This design was run with a modified .lib file in place of the original IHP SG13G2 PDK's. Gate delays, capacitances and power were changed (see the excerpt below), so these are not the results of the original IHP SG13G2. The PDK's .lef, .gds and wire RC files are unchanged.

--- config.mk ---
export PLATFORM = ihp-sg13g2
export DESIGN_NAME = axis_1553_msg_framer_flat
export DESIGN_NICKNAME = d
export VERILOG_FILES = /design/src/rtl/axis_1553_msg_framer_pkg.sv /design/src/rtl/axis_1553_msg_framer_if.sv /design/src/rtl/axis_1553_gap_timer.sv /design/src/rtl/axis_1553_msg_framer.sv /design/src/flat_wrapper.sv
export SDC_FILE = /design/constraint.sdc
export NUM_CORES = 1
export LEC_CHECK = 0
export BUFFER_PORTS_ARGS = -buffer_cell sg13g2_buf_1
export CELL_PAD_IN_SITES_DETAIL_PLACEMENT = 2
export CELL_PAD_IN_SITES_GLOBAL_PLACEMENT = 2
export CORE_MARGIN = 25
export CORE_UTILIZATION = 35
export DETAILED_ROUTE_END_ITERATION = 10
export GPL_TIMING_DRIVEN = 0
export LIB_FILES = /design/modified/sg13g2_stdcell_typ_1p20V_25C.lib
export PLACE_DENSITY = 0.79
export SYNTH_ARGS = -nofsm -noshare
export SYNTH_HDL_FRONTEND = slang
export SYNTH_HIERARCHICAL = 1
export SYNTH_SLANG_ARGS = --single-unit
export TNS_END_PERCENT = 20
--- constraint.sdc ---
create_clock -name aclk -period 1.3 [get_ports aclk]
set_input_delay 0.195 -clock aclk [delete_from_list [all_inputs] [get_ports aclk]]
set_output_delay 0.195 -clock aclk [all_outputs]
set_load 0.1 [all_outputs]
--- src/rtl/axis_1553_msg_framer_pkg.sv ---
// Shared definitions for the 1553 message framer: tuser bit positions, command-word
// layout, FSM encoding and the expected-data-word-count helper.
package axis_1553_msg_framer_pkg;

    // Decoder-side tuser bits
    localparam int TUSER_CMD_SYNC  = 7;
    localparam int TUSER_DATA_SYNC = 6;
    localparam int TUSER_PERR      = 0;

    // Framer-side tuser bits
    localparam int OUT_IS_CMD = 7;
    localparam int OUT_ABORT  = 6;
    localparam int OUT_PERR   = 5;
    localparam int OUT_BCAST  = 4;

    typedef struct packed {
        logic [4:0] addr;
        logic       tr;
        logic [4:0] sa;
        logic [4:0] wc;
    } cmd_word_t;

    typedef enum logic [1:0] {
        ST_IDLE = 2'd0,
        ST_DATA = 2'd1,
        ST_SKIP = 2'd2
    } state_t;

    // Number of data words that follow a command on the bus (receive side only).
    function automatic logic [5:0] wc_expected(input cmd_word_t cmd);
        logic [5:0] n;
        logic       unused_addr;
        unused_addr = ^cmd.addr;
        n = 6'd0;
        if (cmd.sa == 5'd0 || cmd.sa == 5'd31) begin
            if (!cmd.tr && cmd.wc[4]) n = 6'd1;
        end else if (!cmd.tr) begin
            n = (cmd.wc == 5'd0) ? 6'd32 : {1'b0, cmd.wc};
        end
        return n;
    endfunction

    function automatic logic [7:0] make_tuser(input logic is_cmd, input logic abort,
                                              input logic perr, input logic bcast);
        return {is_cmd, abort, perr, bcast, 4'b0000};
    endfunction

endpackage

--- src/rtl/axis_1553_msg_framer_if.sv ---
// AXI-stream bundle shared by the decoder-facing and buffer-facing sides of the framer.
interface axis_1553_msg_framer_if #(
    parameter int DATA_W = 16,
    parameter int USER_W = 8
);
    logic [DATA_W-1:0] tdata;
    logic [USER_W-1:0] tuser;
    logic              tvalid;
    logic              tready;
    logic              tlast;

    modport master (output tdata, output tuser, output tvalid, output tlast, input tready);
    modport slave  (input tdata, input tuser, input tvalid, input tlast, output tready);
endinterface

--- src/rtl/axis_1553_gap_timer.sv ---
// Loadable down-counter measuring the silence between accepted words of a message.
module axis_1553_gap_timer #(
    parameter int          W        = 12,
    parameter int unsigned LOAD_VAL = 2399
) (
    input  logic aclk,
    input  logic arst,
    input  logic i_load,
    input  logic i_en,
    output logic o_expired
);
    logic [W-1:0] r_cnt;

    always_ff @(posedge aclk) begin
        if (arst) begin
            r_cnt <= '0;
        end else if (i_load) begin
            r_cnt <= W'(LOAD_VAL);
        end else if (i_en && r_cnt != '0) begin
            r_cnt <= r_cnt - 1'b1;
        end
    end

    assign o_expired = (r_cnt == '0);

endmodule

--- src/rtl/axis_1553_msg_framer.sv ---
// Groups decoded 1553 words into RT-addressed messages and emits them as a framed
// AXI stream with tlast on the final word and status flags in tuser.
module axis_1553_msg_framer
    import axis_1553_msg_framer_pkg::*;
#(
    parameter int unsigned clock_speed = 100000000,
    parameter int unsigned gap_us      = 24,
    parameter logic [4:0]  bcast_addr  = 5'd31
) (
    input  logic                          aclk,
    input  logic                          arst,
    input  logic [4:0]                    rt_addr,
    input  logic                          bcast_en,
    axis_1553_msg_framer_if.slave         s_axis,
    axis_1553_msg_framer_if.master        m_axis,
    output logic                          busy
);
    localparam longint unsigned GAP_CYCLES = (64'(gap_us) * 64'(clock_speed)) / 64'd1000000;
    localparam int              GAP_W      = $clog2(GAP_CYCLES + 64'd1);

    state_t      r_state, w_state_next;
    logic [5:0]  r_remaining, w_remaining_next;
    logic        r_bcast, w_bcast_next;
    logic        r_in_en;

    logic [15:0] r_m_tdata;
    logic [7:0]  r_m_tuser;
    logic        r_m_tvalid, r_m_tlast;

    cmd_word_t   w_cmd;
    logic [5:0]  w_n;
    logic        w_is_cmd, w_is_data, w_perr, w_match, w_is_bcast;
    logic        w_out_ready, w_stall_cmd, w_acc, w_gap_en, w_expired;
    logic        w_load, w_beat_last;
    logic [15:0] w_beat_data;
    logic [7:0]  w_beat_user;
    logic        w_unused_in;

    assign w_cmd       = cmd_word_t'(s_axis.tdata);
    assign w_is_cmd    = s_axis.tuser[TUSER_CMD_SYNC];
    assign w_is_data   = s_axis.tuser[TUSER_DATA_SYNC] & ~w_is_cmd;
    assign w_perr      = s_axis.tuser[TUSER_PERR];
    assign w_is_bcast  = bcast_en & (w_cmd.addr == bcast_addr);
    assign w_match     = (w_cmd.addr == rt_addr) | w_is_bcast;
    assign w_n         = wc_expected(w_cmd);
    assign w_unused_in = ^{s_axis.tlast, s_axis.tuser[5:1]};

    // A command arriving mid-message is held off for one beat so the abort goes out first.
    assign w_out_ready   = ~r_m_tvalid | m_axis.tready;
    assign w_stall_cmd   = (r_state == ST_DATA) & s_axis.tvalid & w_is_cmd;
    assign s_axis.tready = r_in_en & w_out_ready & ~w_stall_cmd;
    assign w_acc         = s_axis.tvalid & s_axis.tready;
    assign w_gap_en      = (r_state != ST_IDLE) & w_out_ready;

    axis_1553_gap_timer #(
        .W        (GAP_W),
        .LOAD_VAL (32'(GAP_CYCLES - 64'd1))
    ) u_gap_timer (
        .aclk      (aclk),
        .arst      (arst),
        .i_load    (w_acc),
        .i_en      (w_gap_en),
        .o_expired (w_expired)
    );

    always_ff @(posedge aclk) begin
        if (arst) begin
            r_state     <= ST_IDLE;
            r_remaining <= 6'd0;
            r_bcast     <= 1'b0;
            r_in_en     <= 1'b0;
        end else begin
            r_state     <= w_state_next;
            r_remaining <= w_remaining_next;
            r_bcast     <= w_bcast_next;
            r_in_en     <= 1'b1;
        end
    end

    always_comb begin
        w_state_next     = r_state;
        w_remaining_next = r_remaining;
        w_bcast_next     = r_bcast;
        case (r_state)
            ST_IDLE, ST_SKIP: begin
                if (w_acc && w_is_cmd) begin
                    if (w_match && !w_perr) begin
                        w_bcast_next     = w_is_bcast;
                        w_remaining_next = w_n;
                        w_state_next     = (w_n == 6'd0) ? ST_IDLE : ST_DATA;
                    end else begin
                        w_state_next = ST_SKIP;
                    end
                end else if (r_state == ST_SKIP && w_expired) begin
                    w_state_next = ST_IDLE;
                end
            end
            ST_DATA: begin
                if (w_stall_cmd) begin
                    if (w_out_ready) w_state_next = ST_IDLE;
                end else if (w_acc && w_is_data) begin
                    w_remaining_next = r_remaining - 6'd1;
                    if (r_remaining == 6'd1) w_state_next = ST_IDLE;
                end else if (!w_acc && w_expired && w_out_ready) begin
                    w_state_next = ST_IDLE;
                end
            end
            default: w_state_next = ST_IDLE;
        endcase
    end

    always_comb begin
        w_load      = 1'b0;
        w_beat_data = 16'h0000;
        w_beat_user = 8'h00;
        w_beat_last = 1'b0;
        case (r_state)
            ST_IDLE, ST_SKIP: begin
                if (w_acc && w_is_cmd && w_match && !w_perr) begin
                    w_load      = 1'b1;
                    w_beat_data = s_axis.tdata;
                    w_beat_user = make_tuser(1'b1, 1'b0, 1'b0, w_is_bcast);
                    w_beat_last = (w_n == 6'd0);
                end
            end
            ST_DATA: begin
                if (w_stall_cmd || (!w_acc && w_expired)) begin
                    if (w_out_ready) begin
                        w_load      = 1'b1;
                        w_beat_user = make_tuser(1'b0, 1'b1, 1'b0, r_bcast);
                        w_beat_last = 1'b1;
                    end
                end else if (w_acc && w_is_data) begin
                    w_load      = 1'b1;
                    w_beat_data = s_axis.tdata;
                    w_beat_user = make_tuser(1'b0, 1'b0, w_perr, r_bcast);
                    w_beat_last = (r_remaining == 6'd1);
                end
            end
            default: w_load = 1'b0;
        endcase
    end

    always_ff @(posedge aclk) begin
        if (arst) begin
            r_m_tvalid <= 1'b0;
            r_m_tdata  <= 16'h0000;
            r_m_tuser  <= 8'h00;
            r_m_tlast  <= 1'b0;
        end else if (w_load) begin
            r_m_tvalid <= 1'b1;
            r_m_tdata  <= w_beat_data;
            r_m_tuser  <= w_beat_user;
            r_m_tlast  <= w_beat_last;
        end else if (m_axis.tready) begin
            r_m_tvalid <= 1'b0;
        end
    end

    assign m_axis.tdata  = r_m_tdata;
    assign m_axis.tuser  = r_m_tuser;
    assign m_axis.tvalid = r_m_tvalid;
    assign m_axis.tlast  = r_m_tlast;
    assign busy          = (r_state != ST_IDLE);

endmodule
--- src/flat_wrapper.sv ---
// flat-port wrapper written by rule: the top's interface ports become plain ports
module axis_1553_msg_framer_flat import axis_1553_msg_framer_pkg::*;
#(
    parameter int unsigned clock_speed = 100000000,
    parameter int unsigned gap_us      = 24,
    parameter logic [4:0]  bcast_addr  = 5'd31
)
  (aclk, arst, rt_addr, bcast_en, busy, s_axis_tdata, s_axis_tuser, s_axis_tvalid, s_axis_tlast, s_axis_tready, m_axis_tdata, m_axis_tuser, m_axis_tvalid, m_axis_tlast, m_axis_tready);
  axis_1553_msg_framer_if s_axis_i ();
  axis_1553_msg_framer_if m_axis_i ();
  input  logic aclk;
  input  logic arst;
  input  logic [4:0] rt_addr;
  input  logic bcast_en;
  output logic busy;
  input wire logic [$bits(s_axis_i.tdata)-1:0] s_axis_tdata;
  input wire logic [$bits(s_axis_i.tuser)-1:0] s_axis_tuser;
  input wire logic [$bits(s_axis_i.tvalid)-1:0] s_axis_tvalid;
  input wire logic [$bits(s_axis_i.tlast)-1:0] s_axis_tlast;
  output wire logic [$bits(s_axis_i.tready)-1:0] s_axis_tready;
  output wire logic [$bits(m_axis_i.tdata)-1:0] m_axis_tdata;
  output wire logic [$bits(m_axis_i.tuser)-1:0] m_axis_tuser;
  output wire logic [$bits(m_axis_i.tvalid)-1:0] m_axis_tvalid;
  output wire logic [$bits(m_axis_i.tlast)-1:0] m_axis_tlast;
  input wire logic [$bits(m_axis_i.tready)-1:0] m_axis_tready;
  assign s_axis_i.tdata = s_axis_tdata;
  assign s_axis_i.tuser = s_axis_tuser;
  assign s_axis_i.tvalid = s_axis_tvalid;
  assign s_axis_i.tlast = s_axis_tlast;
  assign s_axis_tready = s_axis_i.tready;
  assign m_axis_tdata = m_axis_i.tdata;
  assign m_axis_tuser = m_axis_i.tuser;
  assign m_axis_tvalid = m_axis_i.tvalid;
  assign m_axis_tlast = m_axis_i.tlast;
  assign m_axis_i.tready = m_axis_tready;
  axis_1553_msg_framer #(.clock_speed(clock_speed), .gap_us(gap_us), .bcast_addr(bcast_addr)) u_core (.aclk(aclk), .arst(arst), .rt_addr(rt_addr), .bcast_en(bcast_en), .s_axis(s_axis_i), .m_axis(m_axis_i), .busy(busy));
endmodule
--- ihp-sg13g2_excerpts/config.mk ---
# Some lines of ihp-sg13g2/config.mk
# A value set with ?= is a default, which the design's own settings replace.
export DONT_USE_CELLS += \
sg13g2_lgcp_1 \
sg13g2_sighold \
sg13g2_slgcp_1 \
sg13g2_dfrbp_2
export CORE_MARGIN ?= 17.5
export PLACE_DENSITY ?= 0.65
export MIN_ROUTING_LAYER    ?= Metal2
export MAX_ROUTING_LAYER    ?= Metal5
--- ihp-sg13g2_excerpts/tech.lef ---
# Some lines of ihp-sg13g2/lef/sg13g2_tech.lef
LAYER Metal1
  TYPE ROUTING ;
  DIRECTION HORIZONTAL ;
  PITCH 0.42 ;
  WIDTH 0.16 ;
END Metal1
LAYER Metal2
  TYPE ROUTING ;
  DIRECTION VERTICAL ;
  PITCH 0.48 ;
  WIDTH 0.20 ;
END Metal2
LAYER Metal3
  TYPE ROUTING ;
  DIRECTION HORIZONTAL ;
  PITCH 0.42 ;
  WIDTH 0.20 ;
END Metal3
LAYER Metal4
  TYPE ROUTING ;
  DIRECTION VERTICAL ;
  PITCH 0.48 ;
  WIDTH 0.20 ;
END Metal4
LAYER Metal5
  TYPE ROUTING ;
  DIRECTION HORIZONTAL ;
  PITCH 0.42 ;
  WIDTH 0.20 ;
END Metal5
# Some lines of ihp-sg13g2/lef/sg13g2_stdcell.lef
SITE CoreSite
  CLASS CORE ;
  SIZE 0.48 BY 3.78 ;
END CoreSite
--- ihp-sg13g2_excerpts/setRC.tcl ---
# Some lines of ihp-sg13g2/setRC.tcl
# Resistance in kohm and capacitance in pF, per um of wire. Final timing uses extracted values instead.
set_layer_rc -layer Metal2 -resistance 2.53519E-03 -capacitance 1.69121E-04
set_layer_rc -layer Metal3 -resistance 1.54329E-03 -capacitance 1.82832E-04
set_layer_rc -layer Metal4 -resistance 6.31424E-04 -capacitance 1.66454E-04
set_layer_rc -layer Metal5 -resistance 6.84051E-04 -capacitance 8.57431E-05
set_wire_rc -signal -resistance 2.07259E-03 -capacitance 1.73072E-04
set_wire_rc -clock -resistance 2.48603E-03 -capacitance 1.44812E-04
--- ihp-sg13g2_excerpts/modified/cells.lib ---
/* Modified .lib (not the original IHP SG13G2 values) */
/* Excerpt of the modified library that the flow read. It holds, for a selection of cell families,
   the type with the most instances after synthesis of the first run. It also covers part of the
   worst setup path after synthesis of the first run. Delay tables are given for some arcs of that
   path, cut to the rows and columns near its slews and loads. The other tables are samples, cut to
   their first index points. Other cells, attributes and tables are omitted. */
/* /design/modified/sg13g2_stdcell_typ_1p20V_25C.lib (modified) */
library (sg13g2_stdcell_typ_1p20V_25C) {
  delay_model : table_lookup;
  capacitive_load_unit (1,pf);
  leakage_power_unit : "1pW";
  time_unit : "1ns";
  voltage_unit : "1V";
  input_threshold_pct_fall : 50;
  input_threshold_pct_rise : 50;
  nom_voltage : 1.2;
  output_threshold_pct_fall : 50;
  output_threshold_pct_rise : 50;
  slew_lower_threshold_pct_fall : 20;
  slew_lower_threshold_pct_rise : 20;
  slew_upper_threshold_pct_fall : 80;
  slew_upper_threshold_pct_rise : 80;
  power_lut_template (POWER_7x7ds1) {
    variable_1 : input_transition_time;
    variable_2 : total_output_net_capacitance;
  }
  lu_table_template (TIMING_DELAY_7x7ds1) {
    variable_1 : input_net_transition;
    variable_2 : total_output_net_capacitance;
  }
  power_lut_template (passive_POWER_7x1ds1) {
    variable_1 : input_transition_time;
  }
  cell (sg13g2_a21oi_1) {
    area : 9.072;
    cell_leakage_power : 127.069;
    pin (Y) {
      direction : "output";
      function : "!((A1*A2)+B1)";
      max_capacitance : 0.3;
      timing () {
        related_pin : "A1";
        timing_sense : negative_unate;
        timing_type : combinational;
        cell_rise (TIMING_DELAY_7x7ds1) {
          index_1 ("0.0186, 0.0966");
          index_2 ("0.001, 0.0234");
          values ( \
            "0.0286152, 0.109009", \
            "0.0443152, 0.128809" \
          );
        }
      }
      internal_power () {
        related_pin : "B1";
        rise_power (POWER_7x7ds1) {
          index_1 ("0.0186, 0.0966");
          index_2 ("0.001, 0.0234");
          values ( \
            "0.00138901, 0.00166615", \
            "0.00135219, 0.00151201" \
          );
        }
      }
    }
    pin (A1) {
      direction : "input";
      capacitance : 0.00370712;
      rise_capacitance : 0.00367268;
      fall_capacitance : 0.00374156;
    }
    pin (A2) {
      direction : "input";
      capacitance : 0.00375087;
      rise_capacitance : 0.00380786;
      fall_capacitance : 0.00369389;
    }
    pin (B1) {
      direction : "input";
      capacitance : 0.0035403;
      rise_capacitance : 0.00362702;
      fall_capacitance : 0.00345358;
    }
  }
  cell (sg13g2_and2_1) {
    area : 9.072;
    cell_leakage_power : 209.167;
    pin (X) {
      direction : "output";
      function : "(A*B)";
      max_capacitance : 0.3;
      timing () {
        related_pin : "A";
        timing_sense : positive_unate;
        timing_type : combinational;
        cell_rise (TIMING_DELAY_7x7ds1) {
          index_1 ("0.0186, 0.0966, 0.174");
          index_2 ("0.001, 0.0234, 0.039");
          values ( \
            "0.0464082, 0.0945574, 0.125149", \
            "0.068941, 0.117772, 0.14831", \
            "0.0837277, 0.133136, 0.163834" \
          );
        }
      }
    }
    pin (A) {
      direction : "input";
      capacitance : 0.00239001;
      rise_capacitance : 0.00239171;
      fall_capacitance : 0.0023883;
    }
    pin (B) {
      direction : "input";
      capacitance : 0.00238395;
      rise_capacitance : 0.00243413;
      fall_capacitance : 0.00233378;
    }
  }
  cell (sg13g2_buf_1) {
    area : 7.2576;
    cell_leakage_power : 156.65;
    pin (X) {
      direction : "output";
      function : "A";
      max_capacitance : 0.3;
      timing () {
        related_pin : "A";
        timing_sense : positive_unate;
        timing_type : combinational;
        cell_rise (TIMING_DELAY_7x7ds1) {
          index_1 ("0.0186, 0.0966, 0.174");
          index_2 ("0.001, 0.0234, 0.039");
          values ( \
            "0.0432398, 0.100324, 0.138235", \
            "0.0721876, 0.129828, 0.167801", \
            "0.0902956, 0.148578, 0.186478" \
          );
        }
      }
    }
    pin (A) {
      direction : "input";
      capacitance : 0.00258026;
      rise_capacitance : 0.00261371;
      fall_capacitance : 0.00254682;
    }
  }
  cell (sg13g2_dfrbpq_1) {
    area : 48.9888;
    cell_leakage_power : 1031.24;
    pin (Q) {
      direction : "output";
      function : "IQ";
      max_capacitance : 0.3;
      timing () {
        related_pin : "CLK";
        timing_sense : non_unate;
        timing_type : rising_edge;
        cell_rise (TIMING_DELAY_7x7ds1) {
          index_1 ("0.0186, 0.0966");
          index_2 ("0.001, 0.0234, 0.039");
          values ( \
            "0.106292, 0.150658, 0.180113", \
            "0.13184, 0.176597, 0.206131" \
          );
        }
      }
    }
    pin (CLK) {
      direction : "input";
      capacitance : 0.0034621;
      rise_capacitance : 0.00371169;
      fall_capacitance : 0.00317091;
      internal_power () {
        rise_power (passive_POWER_7x1ds1) {
          index_1 ("0.0186, 0.0966, 0.174");
          values ( \
            "0.0115991, 0.0111935, 0.0112212" \
          );
        }
      }
    }
    pin (D) {
      direction : "input";
      capacitance : 0.00177452;
      rise_capacitance : 0.00176191;
      fall_capacitance : 0.00178715;
    }
    pin (RESET_B) {
      direction : "input";
      capacitance : 0.00635832;
      rise_capacitance : 0.00637074;
      fall_capacitance : 0.00634798;
    }
    ff (IQ,IQN) {
      clear : "RESET_B'";
      clocked_on : "CLK";
      next_state : "D";
    }
  }
  cell (sg13g2_inv_1) {
    area : 5.4432;
    cell_leakage_power : 134.827;
    pin (Y) {
      direction : "output";
      function : "!(A)";
      max_capacitance : 0.3;
      timing () {
        related_pin : "A";
        timing_sense : negative_unate;
        timing_type : combinational;
        cell_rise (TIMING_DELAY_7x7ds1) {
          index_1 ("0.0186, 0.0966");
          index_2 ("0.001, 0.0234, 0.039");
          values ( \
            "0.0135727, 0.056032, 0.0845704", \
            "0.02629, 0.0840701, 0.113746" \
          );
        }
      }
    }
    pin (A) {
      direction : "input";
      capacitance : 0.00381371;
      rise_capacitance : 0.00388254;
      fall_capacitance : 0.00374489;
    }
  }
  cell (sg13g2_mux2_1) {
    area : 18.144;
    cell_leakage_power : 354.728;
    pin (X) {
      direction : "output";
      function : "(!S*A0)+(S*A1)";
      max_capacitance : 0.3;
      timing () {
        related_pin : "A0";
        timing_sense : positive_unate;
        timing_type : combinational;
        cell_rise (TIMING_DELAY_7x7ds1) {
          index_1 ("0.0186, 0.0966");
          index_2 ("0.001, 0.0234, 0.039");
          values ( \
            "0.0777625, 0.147273, 0.190965", \
            "0.112718, 0.182556, 0.226343" \
          );
        }
      }
    }
    pin (A0) {
      direction : "input";
      capacitance : 0.00342008;
      rise_capacitance : 0.0034723;
      fall_capacitance : 0.00336784;
    }
    pin (A1) {
      direction : "input";
      capacitance : 0.00354807;
      rise_capacitance : 0.00360009;
      fall_capacitance : 0.00349605;
    }
    pin (S) {
      direction : "input";
      capacitance : 0.00621188;
      rise_capacitance : 0.00626881;
      fall_capacitance : 0.00615496;
    }
  }
  cell (sg13g2_nand2_1) {
    area : 7.2576;
    pin (Y) {
      direction : "output";
      function : "!(A*B)";
      max_capacitance : 0.3;
      timing () {
        related_pin : "B";
        timing_sense : negative_unate;
        timing_type : combinational;
        cell_fall (TIMING_DELAY_7x7ds1) {
          index_1 ("0.3294, 0.6408");
          index_2 ("0.001, 0.0234");
          values ( \
            "0.0867931, 0.232731", \
            "0.109721, 0.307657" \
          );
        }
      }
    }
    pin (A) {
      direction : "input";
      capacitance : 0.00352083;
      rise_capacitance : 0.00357172;
      fall_capacitance : 0.00346995;
    }
    pin (B) {
      direction : "input";
      capacitance : 0.00363331;
      rise_capacitance : 0.00377716;
      fall_capacitance : 0.00348944;
    }
  }
  cell (sg13g2_nand2b_1) {
    area : 9.072;
    pin (Y) {
      direction : "output";
      function : "!(!A_N*B)";
      max_capacitance : 0.3;
      timing () {
        related_pin : "A_N";
        timing_sense : positive_unate;
        timing_type : combinational;
        cell_fall (TIMING_DELAY_7x7ds1) {
          index_1 ("0.0186, 0.0966");
          index_2 ("0.001, 0.0234");
          values ( \
            "0.0588913, 0.149165", \
            "0.0891666, 0.179998" \
          );
        }
      }
    }
    pin (A_N) {
      direction : "input";
      capacitance : 0.00273546;
      rise_capacitance : 0.00277196;
      fall_capacitance : 0.00269896;
    }
    pin (B) {
      direction : "input";
      capacitance : 0.00369095;
      rise_capacitance : 0.00383533;
      fall_capacitance : 0.00354659;
    }
  }
  cell (sg13g2_nand4_1) {
    area : 10.8864;
    cell_leakage_power : 123.622;
    pin (Y) {
      direction : "output";
      function : "!(A*B*C*D)";
      max_capacitance : 0.3;
      internal_power () {
        related_pin : "D";
        rise_power (POWER_7x7ds1) {
          index_1 ("0.0186, 0.0966");
          index_2 ("0.001, 0.0234");
          values ( \
            "0.00171413, 0.0016866", \
            "0.00156564, 0.0016255" \
          );
        }
      }
    }
    pin (A) {
      direction : "input";
      capacitance : 0.00350266;
      rise_capacitance : 0.00354101;
      fall_capacitance : 0.00346429;
    }
    pin (B) {
      direction : "input";
      capacitance : 0.00367261;
      rise_capacitance : 0.00379052;
      fall_capacitance : 0.0035547;
    }
    pin (C) {
      direction : "input";
      capacitance : 0.00369547;
      rise_capacitance : 0.00382887;
      fall_capacitance : 0.00356206;
    }
    pin (D) {
      direction : "input";
      capacitance : 0.00365919;
      rise_capacitance : 0.00380795;
      fall_capacitance : 0.00351045;
    }
  }
  cell (sg13g2_nor2_1) {
    area : 7.2576;
    cell_leakage_power : 139.311;
    pin (Y) {
      direction : "output";
      function : "!(A+B)";
      max_capacitance : 0.3;
      timing () {
        related_pin : "A";
        timing_sense : negative_unate;
        timing_type : combinational;
        cell_rise (TIMING_DELAY_7x7ds1) {
          index_1 ("0.0186, 0.0966");
          index_2 ("0.001, 0.0234, 0.039");
          values ( \
            "0.0247493, 0.102021, 0.154991", \
            "0.0387103, 0.120384, 0.173531" \
          );
        }
      }
    }
    pin (A) {
      direction : "input";
      capacitance : 0.00337515;
      rise_capacitance : 0.00334352;
      fall_capacitance : 0.00340679;
    }
    pin (B) {
      direction : "input";
      capacitance : 0.00324016;
      rise_capacitance : 0.00332197;
      fall_capacitance : 0.00315833;
    }
  }
  cell (sg13g2_o21ai_1) {
    area : 9.072;
    cell_leakage_power : 173.497;
    pin (Y) {
      direction : "output";
      function : "!((A1+A2)*B1)";
      max_capacitance : 0.3;
      timing () {
        related_pin : "A1";
        timing_sense : negative_unate;
        timing_type : combinational;
        cell_rise (TIMING_DELAY_7x7ds1) {
          index_1 ("0.0186, 0.0966, 0.174");
          index_2 ("0.001, 0.0234, 0.039");
          values ( \
            "0.0394365, 0.13194, 0.195281", \
            "0.0562555, 0.151059, 0.214566", \
            "0.0671916, 0.167421, 0.231161" \
          );
        }
      }
    }
    pin (A1) {
      direction : "input";
      capacitance : 0.00380985;
      rise_capacitance : 0.00391452;
      fall_capacitance : 0.00370518;
    }
    pin (A2) {
      direction : "input";
      capacitance : 0.00377488;
      rise_capacitance : 0.00398612;
      fall_capacitance : 0.00356364;
    }
    pin (B1) {
      direction : "input";
      capacitance : 0.00362688;
      rise_capacitance : 0.00372857;
      fall_capacitance : 0.00352519;
    }
  }
  cell (sg13g2_or2_1) {
    area : 9.072;
    cell_leakage_power : 189.577;
    pin (X) {
      direction : "output";
      function : "(A+B)";
      max_capacitance : 0.3;
      timing () {
        related_pin : "A";
        timing_sense : positive_unate;
        timing_type : combinational;
        cell_rise (TIMING_DELAY_7x7ds1) {
          index_1 ("0.0186, 0.0966");
          index_2 ("0.0648, 0.108");
          values ( \
            "0.22559, 0.339158", \
            "0.261381, 0.375001" \
          );
        }
      }
    }
    pin (A) {
      direction : "input";
      capacitance : 0.00330813;
      rise_capacitance : 0.00329546;
      fall_capacitance : 0.00332077;
    }
    pin (B) {
      direction : "input";
      capacitance : 0.00307814;
      rise_capacitance : 0.00314761;
      fall_capacitance : 0.00300866;
    }
  }
  cell (sg13g2_tiehi) {
    area : 7.2576;
    cell_leakage_power : 110.326;
    pin (L_HI) {
      direction : "output";
      function : "1";
    }
  }
  cell (sg13g2_xor2_1) {
    area : 14.5152;
    cell_leakage_power : 260.592;
    pin (X) {
      direction : "output";
      function : "(A^B)";
      max_capacitance : 0.3;
      timing () {
        related_pin : "A";
        timing_sense : non_unate;
        timing_type : combinational;
        cell_rise (TIMING_DELAY_7x7ds1) {
          index_1 ("0.0186, 0.0966, 0.174");
          index_2 ("0.001, 0.0234, 0.039");
          values ( \
            "0.0487427, 0.158254, 0.233257", \
            "0.0724919, 0.185727, 0.260974", \
            "0.0870255, 0.208853, 0.284731" \
          );
        }
      }
    }
    pin (A) {
      direction : "input";
      capacitance : 0.00781357;
      rise_capacitance : 0.00790656;
      fall_capacitance : 0.00772056;
    }
    pin (B) {
      direction : "input";
      capacitance : 0.00698443;
      rise_capacitance : 0.00709481;
      fall_capacitance : 0.00687405;
    }
  }
}
The following results are with the modified .lib, not the original.
== Use of the excerpt's cells after synthesis of the first run ==
{| class="wikitable"
|+ Cells by type
! library cell !! count !! total area (µm²)
|-
| dfrbpq_1 || 44 || 2155.5
|-
| a21oi_1 || 42 || 381.0
|-
| o21ai_1 || 25 || 226.8
|-
| nand4_1 || 23 || 250.4
|-
| nor2_1 || 15 || 108.9
|-
| nand2_1 || 13 || 94.3
|-
| buf_1 || 11 || 79.8
|-
| nand2b_1 || 8 || 72.6
|-
| and2_1 || 7 || 63.5
|-
| inv_1 || 7 || 38.1
|-
| xor2_1 || 6 || 87.1
|-
| or2_1 || 6 || 54.4
|-
| mux2_1 || 3 || 54.4
|-
| tiehi || 2 || 14.5
|-
| other types (22) || 93 || 1104.9
|-
| all cells || 305 || 4786.3
|}

== Worst setup path after synthesis of the first run, arc by arc ==
Ideal clock, no wire load.

* Path type: flip-flop to flip-flop
* Clock arrival at the launching flip-flop: 0.0000 ns

{| class="wikitable"
|+ Arcs
! library cell !! timing arc !! edge in and out !! input slew (ns) !! output load (pF) !! arc delay (ns) !! arrival at the output (ns)
|-
| dfrbpq_1 || CLK -> Q || rise -> rise || 0.0000 || 0.0199 || 0.1376 || 0.1376
|-
| or2_1 || A -> X || rise -> rise || 0.0611 || 0.1038 || 0.3476 || 0.4852
|-
| nand2_1 || B -> Y || rise -> fall || 0.4045 || 0.0037 || 0.1117 || 0.5969
|-
| inv_1 || A -> Y || fall -> rise || 0.0753 || 0.0208 || 0.0701 || 0.6670
|-
| nand2b_1 || B -> Y || rise -> fall || 0.0646 || 0.0156 || 0.1108 || 0.7778
|-
| or3_2 || C -> X || fall -> fall || 0.0979 || 0.0064 || 0.1787 || 0.9564
|-
| nand2b_1 || A_N -> Y || fall -> fall || 0.0442 || 0.0037 || 0.0799 || 1.0364
|-
| a21oi_1 || A1 -> Y || fall -> rise || 0.0432 || 0.0018 || 0.0364 || 1.0727
|}

* Data arrival time: 1.0727 ns
* Data required time: 1.2183 ns
* Slack: 0.1456 ns

The following results are with the modified .lib, not the original.
==> results.txt, run 1 <==
Io pins = 63
Sequential fraction of the synthesis area = 45.0%
Critical Path RT = 1.11 ns
CTS sink count = 44
# DRC = 0
Routed wire length = 13200 um
Layout Cells excl Fill = 435
Arrival time worst endpoint = 1.01 ns
Tapcell count = 0
Status = completed
CTS H-Tree Depth = 3
Comb pwr share = 8.6%
Worst setup EP type = primary output
Skew-Pair Late Insertion Delay = 0.21 ns
Share of cells above drive strength 1 = 7.59%
Diode count = 0
Largest net degree at the start of global routing = 9
First-pass GRT wire length = 20300 um
Core ar. = 13200 um^2
Sw frac = 21.0%
Cells after Synth = 305
Vias in the first global route = 2896
Hold Crit Class = primary input to register
Pwr Density = 477 nW/um^2
GP Congestion = 0.478
Setup crit end = s_axis_tready
Setup crit start = u_core/r_state[0]
Final setup vio count = 0
Row Count = 30
DPL Wire Length = 10700 um
DRT iter0 DRCs = 144
Final setup margin = 0.0920 ns
RSZ-0062 raised after global routing = false
Ys Warns = 5
Final Skew = 0.00885 ns
Synthesized area = 4790 um^2
Worst reg2reg path startpoint = u_core/m_axis.tvalid
Synth cell types = 36
Internal Power = 0.00218 W
Max-fanout violation count = 0
Reg-to-Reg End = u_core/r_remaining[3]
Die area = 27900 um^2
GRT Total Usage = 6.40%
First-pass DRT Iterations = 4
Tcrit/Tclk final = 92.9%
Reg power frac = 71.2%
Antenna violations before repair = 0
Synthesized flop and latch total = 44
Die X = 167 um
CTS tree = built
Fmax = 828 MHz
Reg2Reg Depth = 10
Static Leak = 868 nW
Dpl cell area = 5610 um^2
Clock tree root buffer cell = buf_4
Final nets = 468
Final total power = 0.00276 W
Worst VDD drop = 5440 uV
Grt total ovfl = 0
Hold Vio Cnt, Final = 0
IO buf count = 51
Clock tree buffer depth = 2
Syn_area_per_cell = 15.7 um^2
Clock share of power = 20.2%
Pre-CTS setup slack = -0.292 ns
Fin crit period = 1.21 ns
Pins Over Slew Limit = 0
Vias/cell = 6.11
Detail Route Antenna Nets = 0
Leading cell types in the layout, fill and taps excluded = buf_1 (78), dfrbpq_1 (44), tiehi (44), a21oi_1 (42), o21ai_1 (25)
Setup TNS = 0 ns
Slew margin rel. = 84.7%
Post-route cell area = 5800 um^2
R2R setup slack = 0.14 ns
Most common cell after layout, fill and taps aside = buf_1
DIE HEIGHT = 167 um
Peak fanout along the critical path = 8
Slew @ Worst Pin = 0.383 ns
CTS Buf Count = 9
Count of maximum capacitance violations = 0
Net Sw Power = 0.000580 W
WL per Instance = 30.4 um
Placed Cells = 418
Leading register cell type out of synthesis = dfrbpq_1
Critical path class = register to primary output
Clk slew on worst S/H paths = 0.04 ns
Starting Density = 36.3%
CP startpoint kind = register
DR vias = 2658
Syn-to-layout area delta = 21.1%
==> critical path, cell delays in order, from the launching register on <==
cell	delay, ns
dfrbpq_1	0.17
nor2b_1	0.09
buf_1	0.10
buf_1	0.19
a21oi_1	0.07
buf_2	0.17
==> stage by stage <==
stage               hold WS, ns  utilization, %
CTS                      0.0974            43.8
finish                    0.105            44.0
floorplan                 0.186               -
global route             0.0917            44.0
global placement          0.194            41.6
detailed placement        0.197            42.6
==> worst min path at each step <==
stage                   startpoint                           to  slack [ns]  cells past startpoint
floorplan           u_core/r_bcast               u_core/r_bcast        0.19                      2
global placement    u_core/r_bcast               u_core/r_bcast        0.19                      2
detailed placement  u_core/r_bcast               u_core/r_bcast        0.20                      2
CTS                           arst  u_core/u_gap_timer/r_cnt[8]         0.1                      2
global route                  arst  u_core/u_gap_timer/r_cnt[8]        0.09                      2
finish                        arst  u_core/u_gap_timer/r_cnt[8]        0.10                      2
==> power by group through the flow <==
| stage | Clock, W | Sequential [W] | Combinational, W |
|---|---|---|---|
| finish | 0.000557 | 0.00197 | 0.000238 |
| global route | 0.000637 | 0.00197 | 0.000265 |
| CTS | 0.000580 | 0.00197 | 0.000236 |
| detailed placement | 0 | 0.00199 | 0.000234 |
| global placement | 0 | 0.00199 | 0.000223 |
| floorplan | 0 | 0.00199 | 0.000155 |
==> registers in the layout, summed over array words and instances, names as in the netlist <==
register                  cells
u_core/r_remaining            6
u_core/r_bcast                1
u_core/m_axis.tuser           4
u_core/m_axis.tvalid          1
u_core/r_in_en                1
u_core/m_axis.tlast           1
u_core/r_state                2
u_core/m_axis.tdata          16
u_core/u_gap_timer/r_cnt     12
==> Yosys cell counts (2+ instances only) <==
library cell  instances  area [um^2]
dfrbpq_1             44         2160
a21oi_1              42          381
o21ai_1              25          227
nand4_1              23          250
nor2_1               15          109
nand2_1              13         94.3
nor3_1               13          118
a221oi_1             11          160
buf_1                11         79.8
nand3_1              10         90.7
nor2b_1               9         81.6
a21o_1                8          102
buf_2                 8         72.6
nand2b_1              8         72.6
and2_1                7         63.5
inv_1                 7         38.1
nor4_1                6         65.3
or2_1                 6         54.4
xor2_1                6         87.1
nand3b_1              4         50.8
and3_1                3         38.1
and4_1                3         43.5
buf_8                 3         70.8
mux2_1                3         54.4
a22oi_1               2         21.7
buf_4                 2         29.0
nor4_2                2         43.5
or4_1                 2         29.0
tiehi                 2         14.5
==> kinds of logic after synthesis <==
family	share of synthesized area (%)
AND/OR/NAND/NOR	26.3
XOR/XNOR	2.12
flip-flops	45.0
other	0.455
multiplexers	1.14
AO/OA/AOI/OAI	18.9
buffers and inverters	6.07
==> layer usage <==
layer | part of all wire (%) | track usage [%] | vias up | wire, um
Metal2 | 58 | 17.2 | 1244 | 7690
Metal3 | 40 | 9.29 | 44 | 5310
Metal1 | - | - | 1370 | -
Metal5 | 0 | 0 | - | 0
Metal4 | 1.7 | 0.0476 | 0 | 224
==> final cells by class <==
| cell class | instances | area, um^2 |
|---|---|---|
| inverter | 7 | 38.1 |
| multi-input combinational | 227 | 2320 |
| tie | 48 | 348 |
| clock inverter | 4 | 21.8 |
| sequential | 44 | 2160 |
| clock buffer | 9 | 131 |
| fill | 907 | 7380 |
| timing repair buffer | 72 | 532 |
| buffer | 24 | 252 |
==> timing repair <==
item	4_1_cts	5_1_grt
resized for setup	2	3
setup buffers	1	3
pin swaps	1	0
setup endpoints to repair	20	11
hold buffers	0	0
Note: power is estimated with default switching activity, not from simulation.
==> run 2: changes to the inputs <==
--- a/config.mk
+++ b/config.mk
@@ -5,15 +5,16 @@
 export SDC_FILE = /design/constraint.sdc
 export NUM_CORES = 1
 export LEC_CHECK = 0
-export BUFFER_PORTS_ARGS = -buffer_cell sg13g2_buf_1
 export CELL_PAD_IN_SITES_DETAIL_PLACEMENT = 2
 export CELL_PAD_IN_SITES_GLOBAL_PLACEMENT = 2
 export CORE_MARGIN = 25
-export CORE_UTILIZATION = 35
+export CORE_UTILIZATION = 40
 export DETAILED_ROUTE_END_ITERATION = 10
+export DONT_BUFFER_PORTS = 1
 export GPL_TIMING_DRIVEN = 0
+export HOLD_SLACK_MARGIN = 0.03
 export LIB_FILES = /design/modified/sg13g2_stdcell_typ_1p20V_25C.lib
-export PLACE_DENSITY = 0.79
+export PLACE_DENSITY = 0.78
 export SYNTH_ARGS = -nofsm -noshare
 export SYNTH_HDL_FRONTEND = slang
 export SYNTH_HIERARCHICAL = 1
The following results are with the modified .lib, not the original.
==> results.txt, run 2 (synthesized netlist as in run 1, its figures left out) <==
CTS Buf Count = 9
Fin crit period = 1.19 ns
CP peak stage delay = 0.21 ns
Layout Cells excl Fill = 383
Worst setup EP type = register
Max reg flops = 16
# DRC = 0
Clock tree buffer depth = 2
Core ar. = 11500 um^2
Status = completed
Grt total ovfl = 0
DPL Wire Length = 10100 um
Fmax = 844 MHz
Largest net degree at the start of global routing = 9
Io pins = 63
Count of maximum capacitance violations = 0
GP Congestion = 0.542
Clock share of power = 20.0%
RSZ-0062 raised after global routing = false
Vias/cell = 6.43
Final nets = 416
CP startpoint kind = register
Most common cell after layout, fill and taps aside = tiehi
Internal Power = 0.00217 W
WL per Instance = 32.8 um
First-pass GRT wire length = 19500 um
Worst reg2reg path startpoint = u_core/m_axis.tvalid
Starting Density = 41.7%
Hold Crit Endpoint = u_core/m_axis.tdata[13]
GRT Total Usage = 6.81%
Min-delay src = s_axis_tdata[13]
CTS H-Tree Depth = 3
Critical path class = register to register
Share of cells above drive strength 1 = 9.40%
Syn-to-layout area delta = 13.8%
Cell Chain, Critical Path = nand2b_2, and4_1, buf_8, and3_1, buf_2, buf_2, buf_1, o21ai_1, a21oi_1
Vias in the first global route = 2685
Pwr Density = 499 nW/um^2
Hold Crit Class = primary input to register
Final Skew = 0.00340 ns
Reg power frac = 72.6%
Clock tree root buffer cell = buf_4
CTS sink count = 44
Hold Vio Cnt, Final = 0
Final setup vio count = 0
Comb pwr share = 7.3%
R2R setup slack = 0.11 ns
Worst path slowest cell = dfrbpq_2
Skew-Pair Late Insertion Delay = 0.21 ns
Setup TNS = 0 ns
Die X = 159 um
Post-route cell area = 5450 um^2
Die area = 25400 um^2
DRT iter0 DRCs = 147
Peak fanout along the critical path = 8
Tapcell count = 0
CTS tree = built
First-pass DRT Iterations = 5
Row Count = 28
DIE HEIGHT = 159 um
Placed Cells = 367
Leading cell types in the layout, fill and taps excluded = tiehi (44), dfrbpq_1 (43), a21oi_1 (41), buf_1 (27), o21ai_1 (25)
Worst path most repeated cell = buf_2
Slew @ Worst Pin = 0.316 ns
Diode count = 0
Critical Path RT = 1.42 ns
Clk slew on worst S/H paths = 0.04 ns
Detail Route Antenna Nets = 0
DR vias = 2463
Dpl cell area = 5240 um^2
Net Sw Power = 0.000542 W
Final Hold Slack = 0.0546 ns
Reg2Reg Depth = 9
Tcrit/Tclk final = 91.2%
Antenna violations before repair = 0
Slew margin rel. = 87.4%
Post-Route Utilization = 47.5%
Pins Over Slew Limit = 0
Static Leak = 711 nW
Routed wire length = 12600 um
Worst VDD drop = 4110 uV
IO buf count = 0
Reg-to-Reg End = u_core/m_axis.tdata[8]
Sw frac = 19.9%
Worst Hold Depth = 2
Max-fanout violation count = 0
Arrival time worst endpoint = 1.31 ns
run 2: changes by cell type in the layout (fill, tap and decap cells not counted), sizes merged:
cell  before  now
buf      105   53
run 2: stage by stage:
| step | setup slack, ns | total power, W |
|---|---|---|
| floorplan | 0.146 | 0.00215 |
| global placement | -0.0549 | 0.00218 |
| detailed placement | -0.320 | 0.00219 |
| CTS | 0.0302 | 0.00273 |
| global route | 0.0283 | 0.00281 |
| finish | 0.115 | 0.00272 |
run 2: final cells by class:
| type | instances | area, um^2 |
|---|---|---|
| tie cells | 48 | 348 |
| clock buffers | 9 | 131 |
| repair buffers | 20 | 163 |
| plain buffers | 24 | 252 |
| clock inverters | 4 | 21.8 |
| multi-input cells | 227 | 2340 |
| fillers | 781 | 6030 |
| flip-flops and latches | 44 | 2160 |
| inverters | 7 | 38.1 |
run 2: repair_timing:
action | 4_1_cts | 5_1_grt
pin swaps | 1 | 0
endpoints found under the setup margin | 30 | 15
setup buffers | 3 | 0
resized for setup | 5 | 5
hold buffers | 0 | 0
run 2: worst max-delay path, delay by kind of cell, from the launching register on:
| family | cells | cell delay, ns |
|---|---|---|
| simple gates | 3 | 0.28 |
| buf+inv | 4 | 0.47 |
| compound gates | 2 | 0.14 |
| flops | 1 | 0.21 |
run 2: power groups by stage:
stage          sequential [W]  clock, W  combinational [W]
4_1_cts               0.00197  0.000566           0.000194
6_report              0.00197  0.000544           0.000199
5_1_grt               0.00197  0.000620           0.000221
2_1_floorplan         0.00199         0           0.000155
3_5_place_dp          0.00200         0           0.000192
3_3_place_gp          0.00200         0           0.000185
run 2: worst max-delay path by stage:
stage                             endpoint                         from  slack (ns)  depth (start not counted)
2_1_floorplan  u_core/u_gap_timer/r_cnt[2]            u_core/r_state[0]        0.15                          7
3_3_place_gp        u_core/m_axis.tdata[6]  u_core/u_gap_timer/r_cnt[8]       -0.05                          8
3_5_place_dp        u_core/m_axis.tdata[8]         u_core/m_axis.tvalid       -0.32                         10
4_1_cts            u_core/m_axis.tdata[11]         u_core/m_axis.tvalid        0.03                         10
5_1_grt              u_core/r_remaining[4]         u_core/m_axis.tvalid        0.03                         10
6_report            u_core/m_axis.tdata[8]         u_core/m_axis.tvalid        0.11                          9
run 2: layer usage:
| layer | GRT usage, % | vias to the layer above | routed length [um] |
|---|---|---|---|
| Metal1 | - | 1265 | - |
| Metal2 | 17.4 | 1159 | 6900 |
| Metal3 | 10.6 | 37 | 5510 |
| Metal4 | 0 | 2 | 162 |
| Metal5 | 0 | - | 4 |
==> run 3: changes to the inputs <==
--- a/config.mk
+++ b/config.mk
@@ -17,6 +17,5 @@
 export PLACE_DENSITY = 0.78
 export SYNTH_ARGS = -nofsm -noshare
 export SYNTH_HDL_FRONTEND = slang
-export SYNTH_HIERARCHICAL = 1
 export SYNTH_SLANG_ARGS = --single-unit
 export TNS_END_PERCENT = 20
The following results are with the modified .lib, not the original.
==> results.txt, run 3 <==
Layout Cells excl Fill = 355
Most common cell in the synthesized netlist = dfrbpq_1
Starting Density = 41.6%
Synth top cells by count = dfrbpq_1 (44), nor2_1 (27), a21oi_1 (20)
Final nets = 388
Comb pwr share = 10.5%
IO buf count = 0
Tapcell count = 0
Syn-to-layout area delta = 16.4%
DR vias = 2019
Fmax = 813 MHz
Die X = 155 um
Diode count = 0
Row Count = 27
Final setup vio count = 0
CTS sink count = 44
Top cell type's share of synthesized area = 48.6%
Antenna violations before repair = 0
Io pins = 63
Critical Path RT = 1.43 ns
Worst Hold Depth = 2
Synthesized flop and latch total = 44
GRT Total Usage = 6.10%
Clock share of power = 18.7%
Cts hold-fix bufs = 0
First-pass GRT wire length = 16100 um
RSZ-0062 raised after global routing = true
Peak fanout along the critical path = 8
DIE HEIGHT = 155 um
Static Leak = 659 nW
CP peak stage delay = 0.21 ns
CTS Buf Count = 9
Pwr Density = 558 nW/um^2
Count of maximum capacitance violations = 0
Cell Chain, Critical Path = nand2b_2, buf_8, nand4_1, buf_2, or4_1, and3_1, buf_2, buf_4, buf_4, nor3_1, a21o_1
Area leader, netlist = dfrbpq_1
Synth cell types = 34
GP Congestion = 0.503
Clk slew on worst S/H paths = 0.05 ns
Sw frac = 22.1%
Net Sw Power = 0.000639 W
# fillers = 701
CTS tree = built
Status = completed
Vias/cell = 5.69
Vias in the first global route = 2308
Tcrit/Tclk final = 94.6%
Cells after Synth = 274
Fin crit period = 1.23 ns
Final Hold Slack = 0.0882 ns
Leading cell types in the layout, fill and taps excluded = tiehi (44), dfrbpq_1 (42), nor2_1 (27), buf_1 (23)
Arrival time worst endpoint = 1.36 ns
Skew-Pair Late Insertion Delay = 0.21 ns
Most common cell after layout, fill and taps aside = tiehi
Synthesized area = 4440 um^2
DPL Wire Length = 8360 um
Reg power frac = 70.7%
CTS H-Tree Depth = 3
First-pass DRT Iterations = 4
Clock tree buffer depth = 2
Worst setup EP type = register
Core ar. = 10700 um^2
Max reg flops = 16
WL per Instance = 29.0 um
Slew margin rel. = 84.2%
Detail Route Antenna Nets = 0
CP startpoint kind = register
Ys Warns = 1
DRT iter0 DRCs = 149
# DRC = 0
Hold Crit Class = primary input to register
Synth top area cells = dfrbpq_1 (49%), a21o_1 (5.1%), nor2_1 (4.4%)
Max-fanout violation count = 0
Pins Over Slew Limit = 0
Slew @ Worst Pin = 0.395 ns
Placed Cells = 329
Worst VDD drop = 4020 uV
Sequential fraction of the synthesis area = 48.6%
Reg2Reg Depth = 11
Die area = 24100 um^2
Critical path class = register to register
Grt total ovfl = 0
Share of cells above drive strength 1 = 9.30%
Hold Vio Cnt, Final = 0
Routed wire length = 10300 um
Largest net degree at the start of global routing = 9
Syn_area_per_cell = 16.2 um^2
Post-Route Utilization = 48.4%
Final Skew = 0.00564 ns
Internal Power = 0.00225 W
Leading register cell type out of synthesis = dfrbpq_1
Worst path slowest cell = dfrbpq_2
Clock tree root buffer cell = buf_4
run 3: cell count changes after synthesis, sizes merged, moves of 7 or more:
cell	before	now
nor2	15	27
o21ai	25	16
buf	24	15
nor3	13	20
inv	7	16
a21oi	43	20
a21o	8	18
and3	3	14
nand4	23	7
run 3: cell families (layout without fill, tap and decap cells):
family                 after synthesis  count (layout)  share of synthesized area (%)
XOR/XNOR                            14              14                           4.58
buffers and inverters               31              66                           5.35
AND/OR/NAND/NOR                    119             119                           25.7
multiplexers                         1               1                          0.409
other                                2              48                          0.327
flip-flops                          44              44                           48.6
AO/OA/AOI/OAI                       63              63                           15.1
run 3: power groups by stage:
stage / Sequential, W / Combinational, W / Clock (W)
after floorplan: 0.00206 / 0.000228 / 0
after global placement: 0.00206 / 0.000273 / 0
after detailed placement: 0.00206 / 0.000284 / 0
after CTS: 0.00204 / 0.000295 / 0.000559
after global routing: 0.00204 / 0.000344 / 0.000616
final: 0.00204 / 0.000304 / 0.000540
run 3: layer usage:
metal | GRT usage, % | routed length [um]
Metal4 | 0 | 35
Metal5 | 0 | 0
Metal3 | 8.99 | 4330
Metal2 | 16.2 | 5950
run 3: layout make-up:
type                    count  area (um^2)  share of cell area [%]
inverters                  16         87.1                    1.69
plain buffers              15          151                    2.91
flip-flops and latches     44         2160                    41.8
multi-input cells         197         2060                    39.8
repair buffers             22          214                    4.14
tie cells                  48          348                    6.74
clock buffers               9          131                    2.53
clock inverters             4         21.8                   0.421
run 3: what timing repair did:
action | in CTS | in global routing
gates cloned | 0 | 0
pin swaps | 4 | 5
resized for setup | 9 | 9
setup endpoints to repair | 29 | 23
setup buffers | 9 | 4
run 3: final timing paths:
path / startpoint / end / slack [ns]
max reg2reg: u_core.m_axis.tvalid / u_core.m_axis.tdata[13] / 0.07
max: u_core.m_axis.tvalid / u_core.m_axis.tdata[13] / 0.07
min: s_axis_tdata[11] / u_core.m_axis.tdata[11] / 0.09
min reg2reg: u_core.u_gap_timer.r_cnt[11] / u_core.u_gap_timer.r_cnt[11] / 0.21
run 3: critical path, delay by kind of cell, from the launching register on:
family,cells,cell delay (ns)
AOI/OAI and AO/OA,1,0.05
and+or+nand+nor,5,0.46
DFF,1,0.21
buffers and inverters,5,0.43
run 3: per-stage QoR:
step	setup TNS, ns	setup WS (ns)	total power [W]	area (um^2)
floorplan	0	0.00856	0.00228	4770
global placement	-6.12	-0.337	0.00233	4770
detailed placement	-9.66	-0.518	0.00235	4840
CTS	0	0.0175	0.00289	5090
global route	-0.0274	-0.0147	0.00300	5170
finish	0	0.0707	0.00289	5170
